## config.mk

```make
export PLATFORM = asap7
export DESIGN_NAME = pupil_match_ctrl
export DESIGN_NICKNAME = d
export VERILOG_FILES = /design/src/rtl/pupil_match_ctrl.sv
export SDC_FILE = /design/constraint.sdc
export NUM_CORES = 1
export LEC_CHECK = 0
export ABC_CLOCK_PERIOD_IN_PS = 1140
export BUFFER_PORTS_ARGS = -buffer_cell BUFx2_ASAP7_75t_R
export CAP_MARGIN = 5
export CORE_MARGIN = 1.5
export CORE_UTILIZATION = 50
export CORNER = WC
export CTS_CLUSTER_SIZE = 40
export DETAILED_ROUTE_END_ITERATION = 6
export PLACE_DENSITY = 0.77
export SLEW_MARGIN = 20
export SYNTH_ARGS = -nofsm -noshare
export SYNTH_HDL_FRONTEND = slang
export SYNTH_SLANG_ARGS = --single-unit
```

## constraint.sdc

```tcl
# times in ps, capacitances in fF
create_clock -name iCLK -period 1140 [get_ports iCLK]
set_input_delay 0 -clock iCLK [delete_from_list [all_inputs] [get_ports iCLK]]
set_output_delay 0 -clock iCLK [all_outputs]
set_load 10 [all_outputs]
```

## src/rtl/pupil_match_ctrl.sv

```systemverilog
// pupil_match_ctrl
// Sequences one template-matching pass of the TPL_DIM x TPL_DIM pupil template
// against a candidate origin in the frame buffer. For every template cell it
// presents the cell-centre coordinate to the combinational template lookup,
// fetches the frame pixel at origin+offset over a req/valid handshake, and
// accumulates the sum of absolute differences (SAD). The lowest SAD seen since
// reset (or since iCLR_BEST) is kept together with its origin.
//
// Optional feature (macro PUPIL_EARLY_ABORT_EN): a candidate stops as soon as
// its running SAD reaches the current best, reporting the partial SAD and
// pulsing oABORT together with oDONE. Undefined by default: every cell is
// always processed and oABORT does not exist.
module pupil_match_ctrl #(
  parameter int TPL_DIM = 16,
  parameter int HALVING = 3,
  parameter int PIX_W   = 10,
  parameter int SCORE_W = 18
) (
  input  logic               iCLK,
  input  logic               iRST_N,
  input  logic               iSTART,
  input  logic [12:0]        iBASE_X,
  input  logic [12:0]        iBASE_Y,
  input  logic               iCLR_BEST,
  output logic [12:0]        oTPL_X,
  output logic [12:0]        oTPL_Y,
  input  logic [10:0]        iTPL_VAL,
  output logic               oPIX_REQ,
  output logic [12:0]        oPIX_X,
  output logic [12:0]        oPIX_Y,
  input  logic               iPIX_VALID,
  input  logic [PIX_W-1:0]   iPIX_VAL,
  output logic               oBUSY,
  output logic               oDONE,
  output logic [SCORE_W-1:0] oSCORE,
  output logic [SCORE_W-1:0] oBEST_SCORE,
  output logic [12:0]        oBEST_X,
`ifdef PUPIL_EARLY_ABORT_EN
  output logic               oABORT,
`endif
  output logic [12:0]        oBEST_Y
);

  localparam int COORD_W = 13;
  localparam int CELL_W  = $clog2(TPL_DIM);
  localparam int IDX_W   = 2 * CELL_W;
  localparam int CELLS   = TPL_DIM * TPL_DIM;

  localparam logic [IDX_W-1:0]   LAST_IDX  = IDX_W'(CELLS - 1);
  localparam logic [COORD_W-1:0] HALF_CELL = COORD_W'(1 << (HALVING - 1));

  typedef enum logic [2:0] {
    ST_IDLE,
    ST_ISSUE,
    ST_WAIT,
    ST_ACC,
    ST_DONE
  } stateType;

  stateType state, nextState;

  // Candidate origin and cell walk.
  logic [COORD_W-1:0] baseX, baseY;
  logic [IDX_W-1:0]   cellIdx;

  // Operands and accumulator.
  logic [PIX_W-1:0]   tplQ, pixQ;
  logic [PIX_W-1:0]   absDiff;
  logic [SCORE_W-1:0] acc, accNext;

  // FSM strobes.
  logic startAccept;
  logic advance;
  logic finish;
  logic stopEarly;
  logic passAborted;

  // Next cell coordinates, shared by the start and advance paths.
  logic [IDX_W-1:0]   loadIdx;
  logic [COORD_W-1:0] selBaseX, selBaseY;
  logic [COORD_W-1:0] nextTplX, nextTplY;

  // The lookup result is one bit wider than the SAD operand; the top bit is dropped.
  logic unusedTplBits;
  assign unusedTplBits = ^iTPL_VAL[10:PIX_W];

  // Cell centre in template space: (c << HALVING) + half a cell.
  function automatic logic [COORD_W-1:0] cellCentre(input logic [CELL_W-1:0] c);
    return (COORD_W'(c) << HALVING) + HALF_CELL;
  endfunction

  // SAD step for the cell currently held in tplQ/pixQ.
  always_comb begin
    absDiff = (pixQ >= tplQ) ? (pixQ - tplQ) : (tplQ - pixQ);
    accNext = acc + SCORE_W'(absDiff);
  end

`ifdef PUPIL_EARLY_ABORT_EN
  assign stopEarly   = (accNext >= oBEST_SCORE);
  assign passAborted = oABORT;
`else
  assign stopEarly   = 1'b0;
  assign passAborted = 1'b0;
`endif

  // Coordinates for the cell about to be issued: cell 0 on start, k+1 on advance.
  always_comb begin
    loadIdx  = startAccept ? '0 : (cellIdx + IDX_W'(1));
    selBaseX = startAccept ? iBASE_X : baseX;
    selBaseY = startAccept ? iBASE_Y : baseY;
    nextTplX = cellCentre(loadIdx[CELL_W-1:0]);
    nextTplY = cellCentre(loadIdx[IDX_W-1:CELL_W]);
  end

  // FSM state register.
  // NOTE: sequential state uses non-blocking assignments so every register
  // samples pre-edge values regardless of block ordering.
  always_ff @(posedge iCLK or negedge iRST_N) begin
    if (!iRST_N) begin
      state <= ST_IDLE;
    end else begin
      state <= nextState;
    end
  end

  // FSM next-state and control strobes.
  // NOTE: every signal written here gets a default first, so no path can
  // leave one unassigned and infer a latch.
  always_comb begin
    nextState   = state;
    startAccept = 1'b0;
    advance     = 1'b0;
    finish      = 1'b0;
    unique case (state)
      ST_IDLE: begin
        if (iSTART) begin
          startAccept = 1'b1;
          nextState   = ST_ISSUE;
        end
      end
      ST_ISSUE: nextState = ST_WAIT;
      ST_WAIT: begin
        if (iPIX_VALID) begin
          nextState = ST_ACC;
        end
      end
      ST_ACC: begin
        if ((cellIdx == LAST_IDX) || stopEarly) begin
          finish    = 1'b1;
          nextState = ST_DONE;
        end else begin
          advance   = 1'b1;
          nextState = ST_ISSUE;
        end
      end
      ST_DONE: nextState = ST_IDLE;
      default: nextState = ST_IDLE;
    endcase
  end

  // Origin latch, cell index and registered lookup / frame-read coordinates.
  always_ff @(posedge iCLK or negedge iRST_N) begin
    if (!iRST_N) begin
      baseX   <= '0;
      baseY   <= '0;
      cellIdx <= '0;
      oTPL_X  <= '0;
      oTPL_Y  <= '0;
      oPIX_X  <= '0;
      oPIX_Y  <= '0;
    end else if (startAccept || advance) begin
      if (startAccept) begin
        baseX <= iBASE_X;
        baseY <= iBASE_Y;
      end
      cellIdx <= loadIdx;
      oTPL_X  <= nextTplX;
      oTPL_Y  <= nextTplY;
      // Frame addresses wrap modulo 2^13 by construction of the width.
      oPIX_X  <= selBaseX + nextTplX;
      oPIX_Y  <= selBaseY + nextTplY;
    end
  end

  // Operand capture and SAD accumulation.
  always_ff @(posedge iCLK or negedge iRST_N) begin
    if (!iRST_N) begin
      tplQ <= '0;
      pixQ <= '0;
      acc  <= '0;
    end else begin
      if (state == ST_ISSUE) begin
        tplQ <= iTPL_VAL[PIX_W-1:0];
      end
      // Valid strobes outside WAIT belong to nobody and are dropped.
      if ((state == ST_WAIT) && iPIX_VALID) begin
        pixQ <= iPIX_VAL;
      end
      if (startAccept) begin
        acc <= '0;
      end else if (state == ST_ACC) begin
        acc <= accNext;
      end
    end
  end

  // Handshake, status and result outputs.
  always_ff @(posedge iCLK or negedge iRST_N) begin
    if (!iRST_N) begin
      oPIX_REQ <= 1'b0;
      oBUSY    <= 1'b0;
      oDONE    <= 1'b0;
      oSCORE   <= '0;
    end else begin
      oPIX_REQ <= (nextState == ST_ISSUE);
      oBUSY    <= (nextState != ST_IDLE);
      oDONE    <= finish;
      if (finish) begin
        oSCORE <= accNext;
      end
    end
  end

`ifdef PUPIL_EARLY_ABORT_EN
  // Abort flag rides alongside oDONE for passes cut short by the best score.
  always_ff @(posedge iCLK or negedge iRST_N) begin
    if (!iRST_N) begin
      oABORT <= 1'b0;
    end else begin
      oABORT <= finish && stopEarly;
    end
  end
`endif

  // Best-match record; a clear in the DONE cycle overrides the update.
  always_ff @(posedge iCLK or negedge iRST_N) begin
    if (!iRST_N) begin
      oBEST_SCORE <= '1;
      oBEST_X     <= '0;
      oBEST_Y     <= '0;
    end else if (iCLR_BEST) begin
      oBEST_SCORE <= '1;
      oBEST_X     <= '0;
      oBEST_Y     <= '0;
    end else if ((state == ST_DONE) && !passAborted && (acc < oBEST_SCORE)) begin
      oBEST_SCORE <= acc;
      oBEST_X     <= baseX;
      oBEST_Y     <= baseY;
    end
  end

endmodule
```

; ---- Yosys cells after proc, flatten, opt, wreduce, memory -nomap -nowiden
; Index checks and enable logic that the tools add are counted.
[word_totals]
regBits = 192
input_bits = 52
output_inout_bits = 117
elab_cells = 63
[classes]
add_sub_neg = 8
order_cmp = 2
n_eq_ne = 6
muxes = 22
reduce_logical = 7
[op_table]
columns = cell, count
row1 = 13-bit 2-to-1 mux, 6
row2 = 18-bit 2-to-1 mux, 4
row3 = 13-bit by 8-bit adder with 13-bit output, 2
row4 = 10-bit subtractor, 2
row5 = 18-bit by 10-bit adder with 18-bit output, 1
row6 = 18-bit < comparator, 1
row7 = 7-bit by 3-bit adder with 8-bit output (second input constant), 2
row8 = 3-bit one-hot mux with 4 select lines, 1
row9 = 10-bit >= comparator, 1
row10 = 10-bit 2-to-1 mux, 1
row11 = 3-bit 2-to-1 mux, 3
row12 = 8-bit by 1-bit adder with 8-bit output (second input constant), 1
row13 = 8-bit equality test (second input constant), 1
row14 = 8-bit 2-to-1 mux, 1
row15 = 3-bit by 1-bit equality test with 1-bit output (second input constant), 2
row16 = 3-bit by 2-bit equality test with 1-bit output (second input constant), 2
row17 = 1-bit 2-to-1 mux, 6
row18 = 2-bit nonzero test, 2
row19 = 3-bit equality test (second input constant), 1
row20 = 3-bit logical NOT, 1
row21 = 3-bit nonzero test, 1
row22 = 1-bit logical AND, 2
row23 = 1-bit logical OR, 1

; ---- Depth between registers and ports, before layout
; Gate-level depths: netlist of the first run.
[depth]
depth_word = 5
mapped_depth = 19

; ---- Worst setup path after synthesis of the first run
; No wires, ideal clock.
[synth_timing]
path_type = reg2reg
startpoint = reg tplQ[1]
endpoint = reg oSCORE[8]
setup_time_ps = 11.2
arrival_ps = 939.3
required_time_ps = 1128.8
slack_ps = 189.5
stages_incl_launch_ff = 19
n_path_buf = 1
period_less_slack_ps = 950.5
cell_sequence = DFFASRHQNx1 > INVx1 > FAx1 > MAJx2 > OAI21x1 > AOI21x1 > OR3x1 > AND2x2 > FAx1 > INVx1 > AND2x2 > OR4x1 > MAJx2 > MAJx2 > MAJx2 > OA21x2 > OR4x1 > OA211x2 > BUFx2
[synth_between]
elab_chain_len = 3
elab_cells_between_ends = 5
[synth_lines]
columns = element, line
row1 = from (decl), 67  ; logic [PIX_W-1:0] tplQ, pixQ;
row2 = from (signal assigned), 193  ; tplQ <= iTPL_VAL[PIX_W-1:0];
row3 = 10-bit subtractor or 10-bit >= comparator (tied branches), 94  ; absDiff = (pixQ >= tplQ) ? (pixQ - tplQ) : (tplQ - pixQ);
row4 = 10-bit 2-to-1 mux *, 94
row5 = 18-bit by 10-bit adder with 18-bit output *, 95  ; accNext = acc + SCORE_W'(absDiff);
row6 = to (signal assigned), 219  ; oSCORE <= accNext;
row7 = to (decl), 35  ; output logic [SCORE_W-1:0] oSCORE,
; Mark *: on every way between the ends. The rest lies on a longest branch, timed or not.
; A chain may end at the register's enable or synchronous reset.

; ---- Worst setup path after layout of the first run
; Same ends and word-level chain as after synthesis.

==> flow_summary.json, run 1 <==
{
  "hold_violations": 0,
  "fp.dieH_um": 20.4,
  "crit_path_frequent_cell": "MAJx2",
  "drt-m2-wl_um": 1300,
  "wl_m3_um": 1700,
  "setup_viol": 0,
  "viasPerCell": 6.91,
  "drive_above_1_share": 0.388,
  "ys_seq_area_frac": 0.406,
  "route.m4.wl_um": 423,
  "path_buf_inv": 2,
  "worst_ep_arrival_time_ps": 1101,
  "dieArea_um2": 416,
  "wl_um": 3550,
  "fin_nets": 1635,
  "fmax_mhz": 1010,
  "rsz0062_at_grt": "no",
  "worstPathCellList": "INVx1 -> FAx1 -> MAJx2 -> OAI21x1 -> AOI21x1 -> OR3x1 -> AND2x2 -> FAx1 -> INVx1 -> AND2x2 -> OR4x1 -> MAJx2 -> MAJx2 -> MAJx2 -> OA21x2 -> OR4x1 -> OA211x2",
  "ys_warn_count": 1,
  "slowest_delay_ps": 127,
  "cts_max_path_buffers": 2,
  "antenna_left": 0,
  "dp_hpwl_um": 2520,
  "min_period_ps": 986,
  "cp.required_ps": 1255,
  "grt_pass1_vias": 10500,
  "synth_seq_cells": 162,
  "core_um2": 295,
  "cts_buffers": 17,
  "finalSetupTns_ps": 0,
  "initial_utilization": 0.513,
  "syn2layout_area_growth_pct": 22.4,
  "drtIter0Drc": 335,
  "grt_overflow": 0,
  "p_leak_nw": 1940,
  "drc_errors": 0,
  "netlist_area_um2": 151,
  "numClockSinks": 162,
  "holdCritPathClass": "in2reg",
  "dieWidth_um": 20.4,
  "mostFrequentLayoutCells": "BUFx2 (349), INVx1 (164), DFFASRHQNx1 (162), TIEHIx1 (162), AO21x1 (155)",
  "power.density_mw_per_mm2": 5220,
  "crit_type": "reg2reg",
  "design.portCount": 169,
  "syn-instance-count": 1144,
  "wl_per_cell_um": 2.07,
  "io_buffer_count": 151,
  "crit_cells": 17,
  "cpMaxStageDelayCell": "DFFASRHQNx1",
  "skew_ps": 9.25,
  "crit_path_start_kind": "flop",
  "holdWs_ps": 6.73,
  "cp_top_family": "adder cells",
  "status": "completed",
  "num_rows": 63,
  "multi_input_comb_area_um2": 73.0,
  "rr_worst_depth": 17,
  "synth.distinct_cells": 46,
  "tightest_slew_ps": 233,
  "clock_latency_ps": 127,
  "vias": 11800,
  "regArea_um2": 61.4,
  "syn_area_per_cell_um2": 0.132,
  "slew_headroom": 0.273,
  "min_path_cells": 4,
  "fillers": 1514,
  "track_usage": 0.103,
  "ys_async_sr_fraction": 1.00,
  "grt_pass1_wl_um": 5490,
  "htreeDepth": 4,
  "firstDrtPassIters": 4,
  "tritoncts": "built",
  "finalCritPeriodShare": 0.865,
  "clkTransAtPathRegs_ps": 26,
  "synthFlopType": "DFFASRHQNx1",
  "n_antenna_cell": 0,
  "layout_commonest_cell": "BUFx2",
  "cts-root-buf": "BUFx4",
  "max_cap_violations": 0,
  "crit_fanout": 7,
  "place_congestion": 0.559,
  "maxSlewViolCount": 0,
  "critPathCaptureType": "flop",
  "grt_max_degree": 65,
  "ir_worst_vdd_mv": 3.28
}
[Yosys cell counts (14+ instances only)]
| cell | n | share of area |
|---|---|---|
| OR2x2 | 14 | 0.0081 |
| AND2x2 | 64 | 0.037 |
| OA21x2 | 32 | 0.022 |
| AOI21x1 | 18 | 0.014 |
| INVx1 | 165 | 0.048 |
| XNOR2x2 | 26 | 0.028 |
| OR3x1 | 39 | 0.023 |
| AND3x1 | 32 | 0.019 |
| OA211x2 | 46 | 0.035 |
| MAJx2 | 16 | 0.014 |
| NAND2x1 | 90 | 0.052 |
| BUFx2 | 113 | 0.054 |
| DFFASRHQNx1 | 162 | 0.41 |
| AO21x1 | 155 | 0.090 |
| NOR2x1 | 41 | 0.024 |
[power breakdown]
part	switching (mW)	internal, mW	total, mW
clock network	0.0547	0.0619	0.117
logic	0.350	0.294	0.645
registers	0.0416	0.162	0.204
total	0.446	0.518	0.966
[flip-flops by register name, summed over array words and instances, names as in the netlist]
signal	count
oDONE	1
oBUSY	1
pixQ	10
oSCORE	18
oBEST_Y	13
oPIX_REQ	1
acc	18
tplQ	10
oPIX_X	13
oPIX_Y	13
oBEST_SCORE	18
oTPL_Y	1
state	2
cellIdx	8
baseY	11
oBEST_X	13
baseX	11
[per-layer routing]
metal,vias up,global-route usage,part of all wire
M1,4380,-,-
M2,6494,0.247,0.37
M3,849,0.204,0.48
M4,111,0.0291,0.12
M5,0,0.0255,0.035
M6,0,0,0
M7,-,0,0
[worst reg2reg max path, stage delays in order, from the launching register on]
cell         delay [ps]
DFFASRHQNx1         127
INVx1                54
FAx1                 50
MAJx2                60
OAI21x1              37
AOI21x1              48
OR3x1                67
AND2x2               43
FAx1                 61
INVx1                34
AND2x2               37
OR4x1                54
MAJx2                49
MAJx2                45
MAJx2                49
OA21x2               49
OR4x1                59
OA211x2              54
[cell type report]
cell class / count / share of cell area
clock buffers: 21 / 0.0217
clock inverters: 11 / 0.00724
inverters: 167 / 0.0397
multi-input cells: 691 / 0.394
flip-flops and latches: 162 / 0.332
well taps: 126 / 0.0198
tie cells: 178 / 0.0421
repair buffers: 356 / 0.143
[cell families (layout without fill, tap and decap cells)]
| group | count (synthesis) | after routing | synth area share |
|---|---|---|---|
| AO/OA/AOI/OAI | 314 | 314 | 0.225 |
| AND/OR/NAND/NOR | 311 | 311 | 0.188 |
| buffers and inverters | 289 | 555 | 0.110 |
| flip-flops | 162 | 162 | 0.406 |
| XOR/XNOR | 40 | 40 | 0.0428 |
| adder cells (fa/ha/maj) | 26 | 26 | 0.0274 |
| other | 2 | 178 | 0.000579 |
[metrics by stage]
stage	setup slack, ps	total power, mW	instance area (µm²)	cells	utilization
after CTS	157	0.962	184	1702	0.625
after global placement	178	0.811	165	1488	0.561
after floorplan	190	0.760	159	1320	-
after detailed placement	162	0.821	166	1491	0.562
after global routing	124	1.00	185	1712	0.628
final	154	0.966	185	1712	0.628
[path summary, 6_finish.rpt]
kind / slack [ps] / endpoint / from
worst max-delay path: 154 / oSCORE[8] / tplQ[1]
worst min-delay path: 7 / oBEST_SCORE[17] / iCLR_BEST
worst max register to register: 154 / oSCORE[8] / tplQ[1]
worst min register to register: 82 / oTPL_Y[2] / oTPL_Y[2]
max in group asynchronous: 977 / oBEST_SCORE[3] / iRST_N
min in group asynchronous: 24 / oBEST_X[11] / iRST_N
[timing repair]
action,CTS,global route
hold buffers,179,8
endpoints found under the setup margin,0,0
setup buffers,0,0
endpoints found under the hold margin,144,22
Power figures use the tool's default switching activity.
==> run 2: changes to the inputs <==
--- a/config.mk
+++ b/config.mk
@@ -8,7 +8,7 @@
 export ABC_CLOCK_PERIOD_IN_PS = 1140
 export BUFFER_PORTS_ARGS = -buffer_cell BUFx2_ASAP7_75t_R
 export CAP_MARGIN = 5
-export CORE_MARGIN = 1.5
+export CORE_MARGIN = 1
 export CORE_UTILIZATION = 50
 export CORNER = WC
 export CTS_CLUSTER_SIZE = 40
==> run 2 against run 1 <==
Register-to-register slack barely moved; non-clock buffer count is 2 higher; largest cell class unchanged; largest power group unchanged; combinational power barely moved.
==> flow_summary.json, run 2 (same netlist as run 1, synthesis figures left out) <==
{
  "max_cap_violations": 0,
  "firstDrtPassIters": 5,
  "skew_ps": 10.3,
  "wl_per_cell_um": 2.01,
  "grt_pass1_vias": 10600,
  "wl_m3_um": 1680,
  "slew_headroom": 0.250,
  "power.density_mw_per_mm2": 5180,
  "critPathCaptureType": "flop",
  "status": "completed",
  "mostFrequentLayoutCells": "BUFx2 (351), INVx1 (164), DFFASRHQNx1 (162), TIEHIx1 (162), AO21x1 (155)",
  "finalSetupTns_ps": 0,
  "fp.dieH_um": 19.4,
  "dieWidth_um": 19.4,
  "finalCritPeriodShare": 0.866,
  "grt_pass1_wl_um": 5400,
  "io_buffer_count": 151,
  "drtIter0Drc": 414,
  "regArea_um2": 61.4,
  "worst_ep_arrival_time_ps": 1101,
  "r2r-end": "oSCORE[8]",
  "drt-m2-wl_um": 1270,
  "hp-start": "iBASE_X[1]",
  "clkTransAtPathRegs_ps": 26,
  "dp_hpwl_um": 2400,
  "dp_slack_ps": 167,
  "ir_worst_vdd_mv": 2.65,
  "track_usage": 0.110,
  "syn2layout_area_growth_pct": 23.1,
  "viasPerCell": 6.88,
  "dieArea_um2": 376,
  "setup_viol": 0,
  "maxSlewViolCount": 0,
  "drc_errors": 0,
  "numClockSinks": 162,
  "grt_max_degree": 84,
  "layout_commonest_cell": "BUFx2",
  "fillers": 1525,
  "fin_nets": 1637,
  "p_leak_nw": 1950,
  "fin_util": 0.621,
  "min_period_ps": 987,
  "crit_type": "reg2reg",
  "design.portCount": 169,
  "hold_buffers": 182,
  "rsz0062_at_grt": "no",
  "wl_um": 3450,
  "clock_latency_ps": 128,
  "num_rows": 64,
  "place_congestion": 0.559,
  "reg.largest.list": "acc (18), oBEST_SCORE (18), oSCORE (18)",
  "multi_input_comb_area_um2": 73.0,
  "total_power_mw": 0.963,
  "htreeDepth": 4,
  "tritoncts": "built",
  "reg2reg_setup_slack_ps": 153,
  "antenna_left": 0,
  "finalWorstSetupSlack_ps": 153,
  "cts_buffers": 17,
  "cts_setup_buffers": 0,
  "drive_above_1_share": 0.389,
  "reg2reg_from": "tplQ[1]",
  "holdCritPathClass": "in2reg",
  "cts_max_path_buffers": 2,
  "worstHoldEndpoint": "oPIX_X[1]",
  "grt_overflow": 0,
  "core_um2": 300,
  "min_path_cells": 6,
  "crit_fanout": 7,
  "route.m4.wl_um": 379,
  "hold_violations": 0,
  "tightest_slew_ps": 240,
  "fmax_mhz": 1010,
  "initial_utilization": 0.505,
  "n_antenna_cell": 0,
  "vias": 11800,
  "cp.required_ps": 1254,
  "cts-root-buf": "BUFx4",
  "rr_worst_depth": 17,
  "crit_path_start_kind": "flop"
}
==> run 2: worst max path at each step <==
stage | start | to | cells past startpoint
after floorplan | tplQ[1] | oSCORE[8] | 18
after global placement | tplQ[1] | oSCORE[8] | 17
after detailed placement | tplQ[1] | oSCORE[8] | 17
after CTS | tplQ[1] | oSCORE[8] | 17
after global routing | tplQ[1] | oSCORE[8] | 17
final | tplQ[1] | oSCORE[8] | 17
==> run 2: worst max-delay path, stage by stage (launching register included) <==
cell and delay (ps):
DFFASRHQNx1 126, INVx1 53, FAx1 48, MAJx2 59, OAI21x1 36, AOI21x1 47, OR3x1 66, AND2x2 42
FAx1 63, INVx1 35, AND2x2 38, OR4x1 55, MAJx2 48, MAJx2 44, MAJx2 49, OA21x2 48
OR4x1 59, OA211x2 55
==> run 2: cell type report <==
type | instances | area share
Tie cell | 178 | 0.0418
Sequential cell | 162 | 0.330
Inverter | 167 | 0.0395
Timing Repair Buffer | 358 | 0.145
Multi-Input combinational cell | 691 | 0.392
Tap cell | 128 | 0.0201
Clock inverter | 13 | 0.0118
Clock buffer | 19 | 0.0196
==> run 2: stage by stage <==
stage	cell area, µm²	std cells	hold slack [ps]
after floorplan	159	1320	-42.8
after global placement	165	1488	36.0
after detailed placement	166	1490	35.3
after CTS	185	1704	0.297
after global routing	186	1716	0.207
final	186	1716	6.33
==> run 2: power by group <==
part	switching [mW]	internal [mW]
sequential	0.0418	0.162
clock	0.0575	0.0580
combinational	0.348	0.294
==> run 2: metal layers <==
metal,global-route usage,share of wire,vias up
M7,0,0,-
M6,0,0,0
M5,0.0323,0.034,0
M4,0.0265,0.11,127
M3,0.220,0.49,860
M2,0.262,0.37,6442
M1,-,-,4383
==> run 3: changes to the inputs <==
--- a/config.mk
+++ b/config.mk
@@ -5,7 +5,7 @@
 export SDC_FILE = /design/constraint.sdc
 export NUM_CORES = 1
 export LEC_CHECK = 0
-export ABC_CLOCK_PERIOD_IN_PS = 1140
+export ABC_AREA = 1
 export BUFFER_PORTS_ARGS = -buffer_cell BUFx2_ASAP7_75t_R
 export CAP_MARGIN = 5
 export CORE_MARGIN = 1
==> constraint.sdc (replaced) <==
# times in ps, capacitances in fF
create_clock -name iCLK -period 1110 [get_ports iCLK]
set_input_delay 0 -clock iCLK [delete_from_list [all_inputs] [get_ports iCLK]]
set_output_delay 0 -clock iCLK [all_outputs]
set_load 10 [all_outputs]
==> run 3 against run 2 <==
Clock power about the same; combinational power rose by 7.8%; design area about the same; largest power group unchanged; sequential power is 3% higher; sequential share of layout area about the same; setup slack improved by 43 ps; power grew 6.2%; critical path depth rose by 2; final cell count down 0.70%.
==> flow_summary.json, run 3 <==
{
  "yosysMostFrequentCell": "INVx1",
  "critPathCaptureType": "flop",
  "clock_power_share": 0.117,
  "synth.distinct_cells": 38,
  "initial_utilization": 0.508,
  "netlist_area_um2": 149,
  "crit_type": "reg2reg",
  "grt_overflow": 0,
  "skew_ps": 10.4,
  "finalCritPeriodShare": 0.823,
  "multi_input_comb_area_um2": 72.9,
  "cts-root-buf": "BUFx4",
  "layout_commonest_cell": "BUFx2",
  "p_comb_frac": 0.677,
  "yosys-top-cells-area": "DFFASRHQNx1 (41%), NOR2x1 (5.9%), INVx1 (5.6%), AO21x1 (5.1%), NAND2x1 (5.1%)",
  "total_power_mw": 1.02,
  "reg.largest.list": "acc (18), oBEST_SCORE (18), oSCORE (18)",
  "crit_path_start_kind": "flop",
  "synth_compound_area_frac": 0.223,
  "grt_pass1_wl_um": 5090,
  "wl_um": 3230,
  "numClockSinks": 162,
  "firstDrtPassIters": 4,
  "hold_buffers": 188,
  "tightest_slew_ps": 244,
  "fin_nets": 1627,
  "p_sw_mw": 0.508,
  "syn2layout_area_growth_pct": 25.0,
  "antenna_left": 0,
  "drt-m2-wl_um": 1160,
  "cts_max_path_buffers": 2,
  "fp.dieH_um": 19.3,
  "grt_pass1_vias": 10300,
  "holdCritPathClass": "in2reg",
  "mostFrequentLayoutCells": "BUFx2 (346), INVx1 (189), DFFASRHQNx1 (162), TIEHIx1 (162), NOR2x1 (101)",
  "drc_errors": 0,
  "power.density_mw_per_mm2": 5490,
  "ys_seq_area_frac": 0.412,
  "cts_setup_buffers": 0,
  "worst_ep_arrival_time_ps": 1029,
  "status": "completed",
  "design.portCount": 169,
  "yosysTopAreaCellShare": 0.412,
  "cp.required_ps": 1225,
  "synthFlopType": "DFFASRHQNx1",
  "dieArea_um2": 371,
  "finalSetupTns_ps": 0,
  "min_path_cells": 4,
  "tritoncts": "built",
  "wl_per_cell_um": 1.90,
  "syn_area_per_cell_um2": 0.136,
  "fmax_mhz": 1090,
  "synthAdderAreaFrac": 0.0190,
  "place_congestion": 0.578,
  "htreeDepth": 4,
  "setup_viol": 0,
  "route.m4.wl_um": 363,
  "ir_worst_vdd_mv": 2.94,
  "drive_above_1_share": 0.330,
  "synth_seq_cells": 162,
  "synth_comb_area_leader": "compound AO/OA/AOI/OAI gates",
  "clkTransAtPathRegs_ps": 27,
  "track_usage": 0.107,
  "core_um2": 293,
  "switching_share": 0.497,
  "synth_common_cells": "INVx1 (190), DFFASRHQNx1 (162), NOR2x1 (101), AO21x1 (87), NAND2x1 (87)",
  "slew_headroom": 0.238,
  "grt_max_degree": 75,
  "synthXorXnorAreaFrac": 0.0619,
  "cts_buffers": 17,
  "dieWidth_um": 19.3,
  "synth.largest_area_cell": "DFFASRHQNx1",
  "regArea_um2": 61.4,
  "num_rows": 63,
  "seqPwrFrac": 0.206,
  "p_int_mw": 0.513,
  "max_cap_violations": 0,
  "min_period_ps": 914,
  "rr_worst_depth": 19,
  "fillers": 1492,
  "synth-simple-area-share": 0.185,
  "rsz0062_at_grt": "no",
  "p_leak_nw": 1870,
  "n_antenna_cell": 0,
  "io_buffer_count": 151,
  "maxSlewViolCount": 0,
  "hold_violations": 0,
  "drtIter0Drc": 285,
  "clock_latency_ps": 128,
  "ys_async_sr_fraction": 1.00,
  "dp_hpwl_um": 2350,
  "syn-instance-count": 1095,
  "viasPerCell": 6.51,
  "vias": 11100,
  "wl_m3_um": 1610,
  "crit_fanout": 20,
  "ys_warn_count": 1
}
-- run 3: power groups by stage --
| stage | Sequential (mW) | Combinational (mW) | Clock [mW] |
|---|---|---|---|
| after floorplan | 0.199 | 0.610 | 0 |
| after global placement | 0.212 | 0.653 | 0 |
| after detailed placement | 0.213 | 0.659 | 0 |
| after CTS | 0.210 | 0.691 | 0.120 |
| after global routing | 0.214 | 0.724 | 0.125 |
| final | 0.211 | 0.693 | 0.119 |
-- run 3: through the flow --
step / worst slack, ps / instances / instance area [µm²] / hold slack [ps] / utilization
floorplan: 129 / 1271 / 157 / -42.8 / -
global placement: 223 / 1482 / 166 / 32.3 / 0.568
detailed placement: 212 / 1482 / 166 / 29.5 / 0.568
CTS: 203 / 1702 / 186 / 0.229 / 0.634
global route: 164 / 1704 / 186 / 0.815 / 0.636
finish: 196 / 1704 / 186 / 2.27 / 0.636
-- run 3: logic make-up (layout without fill, tap and decap cells) --
group                      after synthesis  count (layout)
AOI/OAI and AO/OA                      296             296
and+or+nand+nor                        290             290
xor gates and xnor gates                57              57
adders and majority gates               16              16
other                                    2             178
DFF                                    162             162
buffers and inverters                  272             579
-- run 3: cell type report --
class,count,share of cell area
Clock buffer,21,0.0214
Timing Repair Buffer,352,0.141
Inverter,195,0.0463
Tie cell,178,0.0418
Sequential cell,162,0.330
Clock inverter,11,0.00924
Tap cell,126,0.0197
Multi-Input combinational cell,659,0.391
-- run 3: worst max-delay path: stages (launching register included) --
cell and delay, ps:
DFFASRHQNx1 100, AND2x2 43, AND3x1 81, BUFx2 101, NOR2x1 41, AO21x1 54
FAx1 42, INVx1 27, FAx1 33, INVx1 27, FAx1 35, INVx1 27
FAx1 33, INVx1 31, NAND2x1 32, NOR2x1 29, AND2x2 44, NAND3x1 27
XNOR2x2 58, AO21x1 33
-- run 3: worst paths after layout --
check                           from              end  slack [ps]
max reg2reg                 state[0]       oPIX_Y[12]         196
min reg2reg                 baseX[5]       oBEST_X[5]          79
min in group asynchronous     iRST_N        oSCORE[7]           9
max                         state[0]       oPIX_Y[12]         196
min                        iCLR_BEST  oBEST_SCORE[12]           2
max in group asynchronous     iRST_N   oBEST_SCORE[1]         959
-- run 3: metal layers --
metal,vias up,track usage,part of all wire
M7,-,0,0
M6,0,0,0
M5,0,0.0227,0.032
M4,124,0.0286,0.11
M3,735,0.218,0.50
M2,6039,0.257,0.36
M1,4187,-,-
